[config.mk]
export PLATFORM = asap7
export DESIGN_NAME = hazard_stall_unit_flat
export DESIGN_NICKNAME = d
export VERILOG_FILES = /design/src/rtl/hazard_stall_unit_if.sv /design/src/rtl/hazard_stall_unit.sv /design/src/flat_wrapper.sv
export SDC_FILE = /design/constraint.sdc
export NUM_CORES = 1
export LEC_CHECK = 0
export BUFFER_PORTS_ARGS = -buffer_cell BUFx2_ASAP7_75t_R
export CORE_ASPECT_RATIO = 1.5
export CORE_MARGIN = 1
export CORE_UTILIZATION = 32
export CORNER = BC
export CTS_CLUSTER_DIAMETER = 20
export DETAILED_ROUTE_END_ITERATION = 7
export PLACE_DENSITY = 0.95
export SKIP_CTS_REPAIR_TIMING = 1
export SLEW_MARGIN = 20
export SYNTH_ARGS = -nofsm -noshare
export SYNTH_HDL_FRONTEND = slang
export SYNTH_SLANG_ARGS = --single-unit
[constraint.sdc]
# times in ps, capacitances in fF
create_clock -name i_clk -period 256 [get_ports i_clk]
set_clock_uncertainty 20 [all_clocks]
set_input_delay 51.2 -clock i_clk [delete_from_list [all_inputs] [get_ports i_clk]]
set_output_delay 51.2 -clock i_clk [all_outputs]
set_load 5 [all_outputs]
[src/rtl/hazard_stall_unit_if.sv]
// Pipeline-side bundle for the hazard/flush controller: instruction pair and taken-branch
// in, stall/flush/bubble controls and performance counters out.
interface hazard_stall_unit_if #(
  parameter int XLEN  = 32,
  parameter int CNT_W = 16
);
  logic             i_taken_branch;
  logic [XLEN-1:0]  i_if_id_instr;
  logic [XLEN-1:0]  i_id_ex_instr;
  logic             o_stall_if;
  logic             o_stall_id;
  logic             o_bubble_ex;
  logic             o_flush_if_id;
  logic             o_flush_id_ex;
  logic             o_busy;
  logic [CNT_W-1:0] o_stall_cycles;
  logic [CNT_W-1:0] o_flush_events;

  modport master (
    output i_taken_branch, i_if_id_instr, i_id_ex_instr,
    input  o_stall_if, o_stall_id, o_bubble_ex, o_flush_if_id, o_flush_id_ex,
    input  o_busy, o_stall_cycles, o_flush_events
  );

  modport slave (
    input  i_taken_branch, i_if_id_instr, i_id_ex_instr,
    output o_stall_if, o_stall_id, o_bubble_ex, o_flush_if_id, o_flush_id_ex,
    output o_busy, o_stall_cycles, o_flush_events
  );
endinterface

[src/rtl/hazard_stall_unit.sv]
// Load-use stall and taken-branch flush controller for the 5-stage RV32I pipeline.
// Optional saturating stall/flush counters are built only when HZ_PERF_CNT_EN is defined.
module hazard_stall_unit #(
  parameter int XLEN     = 32,
  parameter int LOAD_LAT = 1,
  parameter int CNT_W    = 16
) (
  input  logic                i_clk,
  input  logic                i_rst,
  hazard_stall_unit_if.slave  hz
);
  localparam int CW = $clog2(LOAD_LAT + 1);

  localparam logic [6:0] OP_LOAD   = 7'b0000011;
  localparam logic [6:0] OP_LUI    = 7'b0110111;
  localparam logic [6:0] OP_AUIPC  = 7'b0010111;
  localparam logic [6:0] OP_JAL    = 7'b1101111;
  localparam logic [6:0] OP_OP     = 7'b0110011;
  localparam logic [6:0] OP_STORE  = 7'b0100011;
  localparam logic [6:0] OP_BRANCH = 7'b1100011;

  typedef enum logic [0:0] {IDLE, STALL} state_t;

  state_t          state_q, state_d;
  logic [CW-1:0]   cnt_q, cnt_d;
  logic [XLEN-1:0] prod_w, cons_w;
  logic [6:0]      p_op, c_op;
  logic [4:0]      p_rd, c_rs1, c_rs2;
  logic            prod_ld, use_rs1, use_rs2, hit;
  logic            stall, stall_o, flush_o;
  logic            unused_fields;

  assign prod_w = hz.i_id_ex_instr;
  assign cons_w = hz.i_if_id_instr;
  assign p_op   = prod_w[6:0];
  assign p_rd   = prod_w[11:7];
  assign c_op   = cons_w[6:0];
  assign c_rs1  = cons_w[19:15];
  assign c_rs2  = cons_w[24:20];
  assign unused_fields = ^{prod_w[XLEN-1:12], cons_w[XLEN-1:25], cons_w[14:7]};

  // Only genuine register reads count, so immediates that alias rs1/rs2 never stall
  assign prod_ld = (p_op == OP_LOAD) && (p_rd != 5'd0);
  assign use_rs1 = (c_op != OP_LUI) && (c_op != OP_AUIPC) && (c_op != OP_JAL);
  assign use_rs2 = (c_op == OP_OP) || (c_op == OP_STORE) || (c_op == OP_BRANCH);
  assign hit     = prod_ld && ((use_rs1 && (c_rs1 == p_rd)) || (use_rs2 && (c_rs2 == p_rd)));

  always_ff @(posedge i_clk or negedge i_rst) begin
    if (!i_rst) begin
      state_q <= IDLE;
      cnt_q   <= '0;
    end else begin
      state_q <= state_d;
      cnt_q   <= cnt_d;
    end
  end

  // First stall cycle is Mealy from IDLE; the remaining LOAD_LAT-1 come from STALL
  always_comb begin
    state_d = state_q;
    cnt_d   = cnt_q;
    stall   = 1'b0;
    if (hz.i_taken_branch) begin
      state_d = IDLE;
      cnt_d   = '0;
    end else begin
      unique case (state_q)
        IDLE: begin
          if (hit) begin
            stall = 1'b1;
            if (LOAD_LAT > 1) begin
              state_d = STALL;
              cnt_d   = CW'(LOAD_LAT - 1);
            end
          end
        end
        STALL: begin
          stall = 1'b1;
          cnt_d = cnt_q - CW'(1);
          if (cnt_q == CW'(1)) state_d = IDLE;
        end
        default: begin
          state_d = IDLE;
          cnt_d   = '0;
        end
      endcase
    end
  end

  assign stall_o = stall && i_rst;
  assign flush_o = hz.i_taken_branch && i_rst;

  assign hz.o_stall_if    = stall_o;
  assign hz.o_stall_id    = stall_o;
  assign hz.o_bubble_ex   = stall_o;
  assign hz.o_flush_if_id = flush_o;
  assign hz.o_flush_id_ex = flush_o;
  assign hz.o_busy        = (state_q == STALL);

`ifdef HZ_PERF_CNT_EN
  logic [CNT_W-1:0] stall_cnt_q, stall_cnt_d;
  logic [CNT_W-1:0] flush_cnt_q, flush_cnt_d;

  function automatic logic [CNT_W-1:0] sat_inc(input logic [CNT_W-1:0] v, input logic en);
    return (en && (v != {CNT_W{1'b1}})) ? v + CNT_W'(1) : v;
  endfunction

  always_comb begin
    stall_cnt_d = sat_inc(stall_cnt_q, stall_o);
    flush_cnt_d = sat_inc(flush_cnt_q, flush_o);
  end

  always_ff @(posedge i_clk or negedge i_rst) begin
    if (!i_rst) begin
      stall_cnt_q <= '0;
      flush_cnt_q <= '0;
    end else begin
      stall_cnt_q <= stall_cnt_d;
      flush_cnt_q <= flush_cnt_d;
    end
  end

  assign hz.o_stall_cycles = stall_cnt_q;
  assign hz.o_flush_events = flush_cnt_q;
`else
  assign hz.o_stall_cycles = {CNT_W{1'b0}};
  assign hz.o_flush_events = {CNT_W{1'b0}};
`endif
endmodule
[src/flat_wrapper.sv]
// flat-port wrapper written by rule: the top's interface ports become plain ports
module hazard_stall_unit_flat 
#(
  parameter int XLEN     = 32,
  parameter int LOAD_LAT = 1,
  parameter int CNT_W    = 16
)
  (i_clk, i_rst, hz_i_taken_branch, hz_i_if_id_instr, hz_i_id_ex_instr, hz_o_stall_if, hz_o_stall_id, hz_o_bubble_ex, hz_o_flush_if_id, hz_o_flush_id_ex, hz_o_busy, hz_o_stall_cycles, hz_o_flush_events);
  hazard_stall_unit_if #(.XLEN(XLEN), .CNT_W(CNT_W)) hz_i ();
  input  logic i_clk;
  input  logic i_rst;
  input wire logic [$bits(hz_i.i_taken_branch)-1:0] hz_i_taken_branch;
  input wire logic [$bits(hz_i.i_if_id_instr)-1:0] hz_i_if_id_instr;
  input wire logic [$bits(hz_i.i_id_ex_instr)-1:0] hz_i_id_ex_instr;
  output wire logic [$bits(hz_i.o_stall_if)-1:0] hz_o_stall_if;
  output wire logic [$bits(hz_i.o_stall_id)-1:0] hz_o_stall_id;
  output wire logic [$bits(hz_i.o_bubble_ex)-1:0] hz_o_bubble_ex;
  output wire logic [$bits(hz_i.o_flush_if_id)-1:0] hz_o_flush_if_id;
  output wire logic [$bits(hz_i.o_flush_id_ex)-1:0] hz_o_flush_id_ex;
  output wire logic [$bits(hz_i.o_busy)-1:0] hz_o_busy;
  output wire logic [$bits(hz_i.o_stall_cycles)-1:0] hz_o_stall_cycles;
  output wire logic [$bits(hz_i.o_flush_events)-1:0] hz_o_flush_events;
  assign hz_i.i_taken_branch = hz_i_taken_branch;
  assign hz_i.i_if_id_instr = hz_i_if_id_instr;
  assign hz_i.i_id_ex_instr = hz_i_id_ex_instr;
  assign hz_o_stall_if = hz_i.o_stall_if;
  assign hz_o_stall_id = hz_i.o_stall_id;
  assign hz_o_bubble_ex = hz_i.o_bubble_ex;
  assign hz_o_flush_if_id = hz_i.o_flush_if_id;
  assign hz_o_flush_id_ex = hz_i.o_flush_id_ex;
  assign hz_o_busy = hz_i.o_busy;
  assign hz_o_stall_cycles = hz_i.o_stall_cycles;
  assign hz_o_flush_events = hz_i.o_flush_events;
  hazard_stall_unit #(.XLEN(XLEN), .LOAD_LAT(LOAD_LAT), .CNT_W(CNT_W)) u_core (.i_clk(i_clk), .i_rst(i_rst), .hz(hz_i));
endmodule
# [Yosys cells after proc, flatten, opt, wreduce, memory -nomap -nowiden]
# Index checks and enable logic that the tools add are counted.
[word_totals] ff_bits=2 output_inout_bits=38 elab_cells=34
[op_classes] n_bitwise=1 eq_ne=9 addsub=1 n_mux=8 n_reduce_logical=13
[op_table] op="$eq A7 B6 Y1 const B" n=2
[op_table] op="$eq A5 B5 Y1" n=2
[op_table] op="$logic_and A1 B1 Y1" n=8
[op_table] op="$eq A7 B2 Y1 const B" n=1
[op_table] op="$eq A7 B7 Y1 const B" n=1
[op_table] op="$mux W1" n=7
[op_table] op="$ne A7 B5 Y1 const B" n=1
[op_table] op="$ne A7 B6 Y1 const B" n=1
[op_table] op="$ne A7 B7 Y1 const B" n=1
[op_table] op="$reduce_bool A5 Y1" n=1
[op_table] op="$logic_or A1 B1 Y1" n=3
[op_table] op="$pmux W1 S2" n=1
[op_table] op="$reduce_bool A2 Y1" n=1
[op_table] op="$not A1 Y1" n=1
[op_table] op="$sub A1 B1 Y1 const B" n=1

# [Logic depth before layout (Yosys ltp)]
# Gate-level depths: netlist of the first run.
[depth] word_depth=10 depth_mapped=5

# [Worst setup path after synthesis of the first run]
# No wires, ideal clock.
[synth_path] path_type="input-to-output" start="input port hz_i_id_ex_instr[9]" end="output port hz_o_stall_id" stages=5 arrival_ps=167.3 setup_slack_ps=17.5 path_cell_list="XNOR2x2 > AND5x2 > AO31x2 > AO33x2 > BUFx2"
[synth_via] elab_chain_cells=8 elab_cells_between_ends=12 cone_classes="2 x eq/ne; 3 x mux; 7 x reduce/logical"
[synth_rtl] item="start, declared" line="flat_wrapper.sv:14" text="input wire logic [$bits(hz_i.i_id_ex_instr)-1:0] hz_i_id_ex_instr;"
[synth_rtl] item="$eq A5 B5 Y1" line="hazard_stall_unit.sv:46" text="assign hit = prod_ld && ((use_rs1 && (c_rs1 == p_rd)) || (use_rs2 && (c_rs2 == p_rd)));"
[synth_rtl] item="$logic_and A1 B1 Y1" line="hazard_stall_unit.sv:46"
[synth_rtl] item="$logic_or A1 B1 Y1" line="hazard_stall_unit.sv:46"
[synth_rtl] item="$logic_and A1 B1 Y1 *" line="hazard_stall_unit.sv:46"
[synth_rtl] item="$mux W1 *" line="hazard_stall_unit.sv:69" text="if (hit) begin"
[synth_rtl] item="$pmux W1 S2 *" line="hazard_stall_unit.sv:67" text="unique case (state_q)"
[synth_rtl] item="$mux W1 *" line="hazard_stall_unit.sv:63" text="if (hz.i_taken_branch) begin"
[synth_rtl] item="$logic_and A1 B1 Y1 *" line="hazard_stall_unit.sv:90" text="assign stall_o = stall && i_rst;"
[synth_rtl] item="end, declared" line="flat_wrapper.sv:16" text="output wire logic [$bits(hz_i.o_stall_id)-1:0] hz_o_stall_id;"
# Mark *: on every way between the ends. The rest lies on a longest branch, timed or not.

# [Worst setup path in the final report of the first run]
[layout_path] start="input port hz_i_id_ex_instr[8]" end="output port hz_o_stall_if"
[layout_via] elab_chain_cells=8 elab_cells_between_ends=12 cone_classes="2 x eq/ne; 3 x mux; 7 x reduce/logical"
[layout_rtl] item="$eq A5 B5 Y1" line="hazard_stall_unit.sv:46"
[layout_rtl] item="$logic_and A1 B1 Y1" line="hazard_stall_unit.sv:46"
[layout_rtl] item="$logic_or A1 B1 Y1" line="hazard_stall_unit.sv:46"
[layout_rtl] item="$logic_and A1 B1 Y1 *" line="hazard_stall_unit.sv:46"
[layout_rtl] item="$mux W1 *" line="hazard_stall_unit.sv:69"
[layout_rtl] item="$pmux W1 S2 *" line="hazard_stall_unit.sv:67"
[layout_rtl] item="$mux W1 *" line="hazard_stall_unit.sv:63"
[layout_rtl] item="$logic_and A1 B1 Y1 *" line="hazard_stall_unit.sv:90"
[layout_rtl] item="end, declared" line="flat_wrapper.sv:15" text="output wire logic [$bits(hz_i.o_stall_if)-1:0] hz_o_stall_if;"
# Marks and branches as above.

==> flow_summary.toml, run 1 <==
[routing]
remaining_drc_errors = 0
vias_per_cell = 4.03
detail_route.wirelength.m2_um = 47
wl_per_cell_um = 1.26
ant_nets = 0
highest_layer = "M5"
dr_wl_m3_um = 82
firstDrtPassIters = 2
wl_um = 196
vias = 629
drt_iter0_markers = 10
wl_m4_um = 49

[yosys]
yosysSeqAreaShare = 0.0970
yosys_warnings = 1
synth_cell_types = 20
avgSynthCellArea_um2 = 0.104
yosys_register_bits = 2
synthArstFlopShare = 1.00
ys.flop_type = "DFFASRHQNx1"
syn_inst = 75
syn_area_um2 = 7.82

[sta]
tightest_slew_ps = 22.9
whs_ps = 2.34
maxSlewHeadroom = 0.929
hold_viol_final = 0
final.period_utilization = 0.967
rsz0062_at_grt = "false"
setup_tns_ps = 0
timing.fmax_mhz = 4040
fin_crit_ps = 248
finalSetupViolCount = 0
slew_violations = 0
setup_slack_ps = 8.49

[final_layout]
diodes = 0
fin_area_um2 = 10.9
drive_gt1_frac = 0.491
fillCellCount = 148
final_cell_mix = "BUFx2 (40), TIELOx1 (32), XNOR2x2 (7)"
syn_to_final_growth_pct = 39.0
final_common_cell = "BUFx2"
layout.nets = 181

[die]
rows = 22
fp.coreArea_um2 = 23.7
die-area_um2 = 48.6
die_x_um = 6.03
start_util = 0.329
io_pins = 105
die_h_um = 8.05

[placement]
place_area_um2 = 10.6
place_ws_ps = 8.85
gp_congestion = 0.515
dp_hpwl_um = 193
port_buffers = 37

[clock_network]
cts_tree = "built"
numClockSinks = 2
clk_latency_ps = 24
cts-root-buf = "BUFx2"
cts-buffers-inserted = 3
cts_max_path_buffers = 2
cts.clk_slew.worst_paths_ps = 5
htree_levels = 1

[global_route]
track_usage = 0.0527
first_global_vias = 770
grt_first_pass_wirelength_um = 318
grt_max_degree = 6
overflow = 0

[critical_path]
startpoint = "hz_i_id_ex_instr[8]"
reg2regPathDepth = 2
cp-endpoint = "hz_o_stall_if"
timing.reg2reg.setup_slack_ps = 138
crit_chain = "BUFx2 > XNOR2x1 > AND5x2 > AO31x2 > AO33x2 > BUFx2"
crit_top_cell = "BUFx2"
critPathMaxFanout = 3
worstPathRequired_ps = 185
r2r_start = "u_core.cnt_q$_DFFE_PN0P_"
critical_path_class = "primary input to output pin"
reg2reg_to = "u_core.cnt_q$_DFFE_PN0P_"
max_stage_delay_ps = 30
start_kind = "primary input"
crit_slowest_cell = "AND5x2"
end_kind = "output pin"
worstPathArrival_ps = 176

[worst_hold_path]
hold_path.class = "primary input to async pin"

[flow_run]
maxCapViolCount = 0

[power_and_ir_drop]
powerDensity_nw_per_um2 = 7280
cellLeakagePower_nw = 5.35
irDropWorstVdd_uv = 1940

[run_status]
status = "finished, final reports clean"
-- cell type report --
class	count	area (um2)	area share
inverters	4	0.175	0.0161
multi-input cells	32	4.24	0.391
well taps	44	1.28	0.118
flip-flops and latches	2	0.758	0.0698
clock buffers	3	0.219	0.0201
tie cells	34	1.49	0.137
repair buffers	37	2.70	0.248
-- kinds of logic after synthesis --
family                 Yosys count  synth area share
AO/OA/AOI/OAI                    3            0.0634
flip-flops                       2            0.0970
AND/OR/NAND/NOR                 18             0.248
other                            2            0.0112
XOR/XNOR                        11             0.231
buffers and inverters           39             0.349
-- critical path: cells and delay by family --
family / cells / cell delay (ps)
buffers and inverters: 2 / 35
xor gates and xnor gates: 1 / 18
AOI/OAI and AO/OA: 2 / 41
and+or+nand+nor: 1 / 30
-- metrics by stage --
stage | power, W | utilization | std cells
2_1_floorplan | 0.0000526 | - | 107
3_3_place_gp | 0.0000568 | 0.448 | 153
3_5_place_dp | 0.0000574 | 0.448 | 153
4_1_cts | 0.0000794 | 0.458 | 156
5_1_grt | 0.0000826 | 0.458 | 156
6_report | 0.0000791 | 0.458 | 156
-- how the worst min path moves through the flow --
stage	end	cells after the start	start	slack, ps
floorplan	u_core.cnt_q$_DFFE_PN0P_	0	i_rst	14
global placement	u_core.hz.o_busy$_DFF_PN0_	1	u_core.cnt_q$_DFFE_PN0P_	25
detailed placement	u_core.hz.o_busy$_DFF_PN0_	1	u_core.cnt_q$_DFFE_PN0P_	26
CTS	u_core.cnt_q$_DFFE_PN0P_	1	i_rst	2
global route	u_core.hz.o_busy$_DFF_PN0_	1	i_rst	2
finish	u_core.cnt_q$_DFFE_PN0P_	1	i_rst	2
-- per-layer routing --
| metal | vias to the layer above | global-route usage |
|---|---|---|
| M6 | 0 | 0 |
| M2 | 284 | 0.0692 |
| M1 | 247 | - |
| M4 | 23 | 0.0621 |
| M5 | 0 | 0.0323 |
| M7 | - | 0 |
| M3 | 75 | 0.0994 |
-- report_power, final --
part           switching, W  leakage (nW)  internal [W]
clock network    0.00000615         0.130     0.0000153
registers                 0         0.198    0.00000641
logic             0.0000318          5.03     0.0000195
total             0.0000379          5.35     0.0000412
-- flip-flops by register name (all words and copies together), names as in the netlist --
register          flops
u_core.cnt_q          1
u_core.hz.o_busy      1
-- synth_stat cells, drive strengths merged (2+ instances only) --
library cell,number,area (um2)
AND2,4,0.350
BUF,35,2.55
INV,4,0.175
XNOR2,10,1.65
NOR2,2,0.175
DFFASRHQN,2,0.758
AND4,4,0.408
AND3,3,0.262
Note: power is estimated with default switching activity, not from simulation.
==> run 2, diff against run 1 <==
Settings changed: CORE_MARGIN 1 to 0.5.
==> run 2 against run 1 <==
Compared with the run above:
- setup slack worse by 1.3 ps
- hold slack gained 0.30 ps
- first-iteration DRC count down 100%
- die area down 27%
- clock-buffer cell count did not move
- final cell count unchanged
- core utilization grew 0.63 points
- largest power group unchanged
- sequential share of layout area did not move
- highest routed layer unchanged
- critical path type unchanged
- sequential power about the same
- via count up 4.0%
==> flow_summary.toml, run 2 (same netlist as run 1, synthesis figures left out) <==
[placement]
place_ws_ps = 7.64
gp_congestion = 0.512
dp_hpwl_um = 160
placed_cells = 153
port_buffers = 37

[final_layout]
multi_input_area_um2 = 4.24
final_cell_mix = "BUFx2 (40), TIELOx1 (32), XNOR2x2 (7)"
fin_cells = 156
fillCellCount = 128
layout.nets = 181
diodes = 0
drive_gt1_frac = 0.491
post-route-util = 0.464
syn_to_final_growth_pct = 39.0
seqCellArea_um2 = 0.758
final_common_cell = "BUFx2"

[global_route]
track_usage = 0.0605
grt_first_pass_wirelength_um = 257
overflow = 0
grt_max_degree = 6
first_global_vias = 673

[critical_path]
worstPathRequired_ps = 185
critical_path_class = "primary input to output pin"
critPathMaxFanout = 3
end_kind = "output pin"
worstPathArrival_ps = 178
start_kind = "primary input"

[clock_network]
cts_tree = "built"
cts-root-buf = "BUFx2"
htree_levels = 1
clk_latency_ps = 24
cts_max_path_buffers = 2
numClockSinks = 2
cts-buffers-inserted = 3
cts.clk_slew.worst_paths_ps = 5

[power_and_ir_drop]
cellLeakagePower_nw = 5.35
irDropWorstVdd_uv = 1810
powerDensity_nw_per_um2 = 7250

[sta]
finalSetupViolCount = 0
maxSlewHeadroom = 0.928
fin_crit_ps = 249
slew_violations = 0
timing.fmax_mhz = 4020
rsz0062_at_grt = "false"
hold_viol_final = 0
setup_tns_ps = 0
tightest_slew_ps = 23.0
final.period_utilization = 0.972
setup_slack_ps = 7.23

[routing]
wl_um = 164
drt_iter0_markers = 0
vias_per_cell = 4.19
remaining_drc_errors = 0
firstDrtPassIters = 1
ant_nets = 0
vias = 654
wl_per_cell_um = 1.05

[worst_hold_path]
hold_path.class = "primary input to async pin"

[die]
rows = 22
io_pins = 105
start_util = 0.334
die_h_um = 7.05
fp.coreArea_um2 = 23.4
die_x_um = 5.03
die-area_um2 = 35.5

[flow_run]
maxCapViolCount = 0

[run_status]
status = "finished, final reports clean"
-- run 2: cell counts in the layout (fill, tap and decap cells not counted) --
No cell type changed its count.
-- run 2: worst max-delay path, cell delays in order --
cell and delay (ps):
BUFx2 15, XNOR2x1 18, AND5x2 30, AO31x2 18
AO33x2 23, BUFx2 21
-- run 2: worst paths after layout --
check                                             end                      from  slack [ps]  cells past startpoint
setup / recovery                       hz_o_bubble_ex       hz_i_id_ex_instr[8]           7                      6
hold / removal             u_core.hz.o_busy$_DFF_PN0_                     i_rst           3                      1
setup reg to reg             u_core.cnt_q$_DFFE_PN0P_  u_core.cnt_q$_DFFE_PN0P_         138                      2
hold reg to reg            u_core.hz.o_busy$_DFF_PN0_  u_core.cnt_q$_DFFE_PN0P_          27                      1
max in group asynchronous    u_core.cnt_q$_DFFE_PN0P_                     i_rst         204                      1
min in group i_clk         u_core.hz.o_busy$_DFF_PN0_  u_core.cnt_q$_DFFE_PN0P_          27                      1
-- run 2: stage by stage --
stage | hold slack (ps) | total power [W] | instance area (um2)
5_1_grt | 1.40 | 0.0000825 | 10.9
3_3_place_gp | 25.3 | 0.0000567 | 10.6
2_1_floorplan | 14.3 | 0.0000526 | 9.21
4_1_cts | 2.23 | 0.0000789 | 10.9
6_report | 2.65 | 0.0000788 | 10.9
3_5_place_dp | 27.0 | 0.0000573 | 10.6
-- run 2: cell type report --
cell class / instances / area share
Clock buffer: 3 / 0.0201
Inverter: 4 / 0.0161
Multi-Input combinational cell: 32 / 0.391
Sequential cell: 2 / 0.0698
Tap cell: 44 / 0.118
Tie cell: 34 / 0.137
Timing Repair Buffer: 37 / 0.248
-- run 2: routing by layer --
layer	wire length, um	up-vias	track usage
M1	-	246	-
M2	42	306	0.0982
M3	80	81	0.133
M4	33	21	0.0384
M5	8	0	0.0233
M6	0	0	0
M7	0	-	0
-- run 2: where the power goes --
| group | switching (W) | internal, W | total (W) |
|---|---|---|---|
| sequential | 0 | 0.00000641 | 0.00000641 |
| clock | 0.00000595 | 0.0000153 | 0.0000212 |
| combinational | 0.0000317 | 0.0000195 | 0.0000511 |
==> run 3, diff against run 2 <==
Settings changed: REMOVE_ABC_BUFFERS set to 1.
==> run 3 against run 2 <==
Compared with the run above:
- maximum frequency is 0.55% higher
- sequential power hardly changed
- register-to-register slack hardly changed
- final cell count unchanged
- highest routed layer unchanged
- flip-flop and latch count unchanged
- combinational power barely moved
- sequential share of layout area did not move
- die area unchanged
==> flow_summary.toml, run 3 (same netlist as run 1, synthesis figures left out) <==
[final_layout]
fin_cells = 156
seqCellArea_um2 = 0.758
drive_gt1_frac = 0.491
diodes = 0
final_cell_mix = "BUFx2 (40), TIELOx1 (32), XNOR2x2 (7)"
syn_to_final_growth_pct = 39.0
layout.nets = 181
final_common_cell = "BUFx2"
multi_input_area_um2 = 4.24
fillCellCount = 132

[die]
die_h_um = 7.05
fp.coreArea_um2 = 23.4
start_util = 0.334
io_pins = 105
die_x_um = 5.03
die-area_um2 = 35.5
rows = 22

[critical_path]
start_kind = "primary input"
worstPathRequired_ps = 185
worstPathArrival_ps = 176
startpoint = "hz_i_id_ex_instr[8]"
critPathMaxFanout = 3
crit_slowest_cell = "AND5x2"
critical_path_class = "primary input to output pin"
crit_chain = "BUFx2 > XNOR2x1 > AND5x2 > AO31x2 > AO33x2 > BUFx2"
max_stage_delay_ps = 30
r2r_start = "u_core.cnt_q$_DFFE_PN0P_"
crit_top_cell = "BUFx2"
end_kind = "output pin"

[worst_hold_path]
hold_path.class = "primary input to async pin"

[power_and_ir_drop]
swShare = 0.480
p_int_w = 0.0000412
cellLeakagePower_nw = 5.35
irDropWorstVdd_uv = 2510
powerDensity_nw_per_um2 = 7280
clockPowerShare = 0.275
switchingPower_w = 0.0000379
pwr-share-seq = 0.081
pwr-share-comb = 0.644

[clock_network]
htree_levels = 1
numClockSinks = 2
cts_tree = "built"
cts-buffers-inserted = 3
cts-root-buf = "BUFx2"
cts_max_path_buffers = 2
clk_latency_ps = 24
cts.clk_slew.worst_paths_ps = 5

[sta]
setup_tns_ps = 0
final.period_utilization = 0.966
rsz0062_at_grt = "false"
tightest_slew_ps = 23.6
slew_violations = 0
fin_crit_ps = 247
finalSetupViolCount = 0
maxSlewHeadroom = 0.926
timing.fmax_mhz = 4040
hold_viol_final = 0

[placement]
dp_hpwl_um = 153
port_buffers = 37
gp_congestion = 0.509
placed_cells = 153

[routing]
drt_iter0_markers = 10
wl_um = 161
dr_wl_m3_um = 77
vias = 622
remaining_drc_errors = 0
detail_route.wirelength.m2_um = 42
wl_per_cell_um = 1.03
wl_m4_um = 39
vias_per_cell = 3.99
ant_nets = 0
firstDrtPassIters = 2

[global_route]
first_global_vias = 659
grt_first_pass_wirelength_um = 256
grt_max_degree = 6
overflow = 0
track_usage = 0.0598

[flow_run]
maxCapViolCount = 0

[run_status]
status = "finished, final reports clean"
## run 3: cell counts in the layout (fill, tap and decap cells not counted)
No cell type changed its count.
## run 3: per-layer routing
layer,part of all wire,vias up,global-route usage
M7,0,-,0
M5,0.012,0,0.0147
M6,0,0,0
M1,-,245,-
M3,0.48,86,0.129
M2,0.26,279,0.0976
M4,0.24,12,0.0489
## run 3: area by class of cell
type,count,area share
clock buffers,3,0.0201
inverters,4,0.0161
multi-input cells,32,0.391
flip-flops and latches,2,0.0698
well taps,44,0.118
tie cells,34,0.137
repair buffers,37,0.248
## run 3: stage by stage
stage,total power (W),cell area [um2],worst slack (ps),hold WS (ps),utilization
floorplan,0.0000413,6.66,28.1,14.3,-
global placement,0.0000567,10.6,9.72,25.3,0.455
detailed placement,0.0000571,10.6,8.20,26.4,0.455
CTS,0.0000792,10.9,7.88,1.81,0.464
global route,0.0000824,10.9,5.57,0.882,0.464
finish,0.0000791,10.9,8.58,2.02,0.464
## run 3: power groups by stage
stage / combinational [W] / sequential [W] / clock [W]
after floorplan: 0.0000348 / 0.00000648 / 0
after global placement: 0.0000502 / 0.00000648 / 0
after detailed placement: 0.0000507 / 0.00000648 / 0
after CTS: 0.0000507 / 0.00000641 / 0.0000220
after global routing: 0.0000527 / 0.00000640 / 0.0000232
final: 0.0000510 / 0.00000641 / 0.0000217
## run 3: worst max-delay path: cells and delay by family
kind | cells | cell delay (ps)
xor gates and xnor gates | 1 | 18
and+or+nand+nor | 1 | 30
AOI/OAI and AO/OA | 2 | 41
buffers and inverters | 2 | 35
## run 3: worst paths after layout
path	to	slack, ps	cells past startpoint
setup / recovery	hz_o_stall_id	9	6
hold / removal	u_core.hz.o_busy$_DFF_PN0_	2	1
setup reg to reg	u_core.cnt_q$_DFFE_PN0P_	137	2
hold reg to reg	u_core.hz.o_busy$_DFF_PN0_	27	1
max in group asynchronous	u_core.cnt_q$_DFFE_PN0P_	204	1
min in group i_clk	u_core.hz.o_busy$_DFF_PN0_	27	1
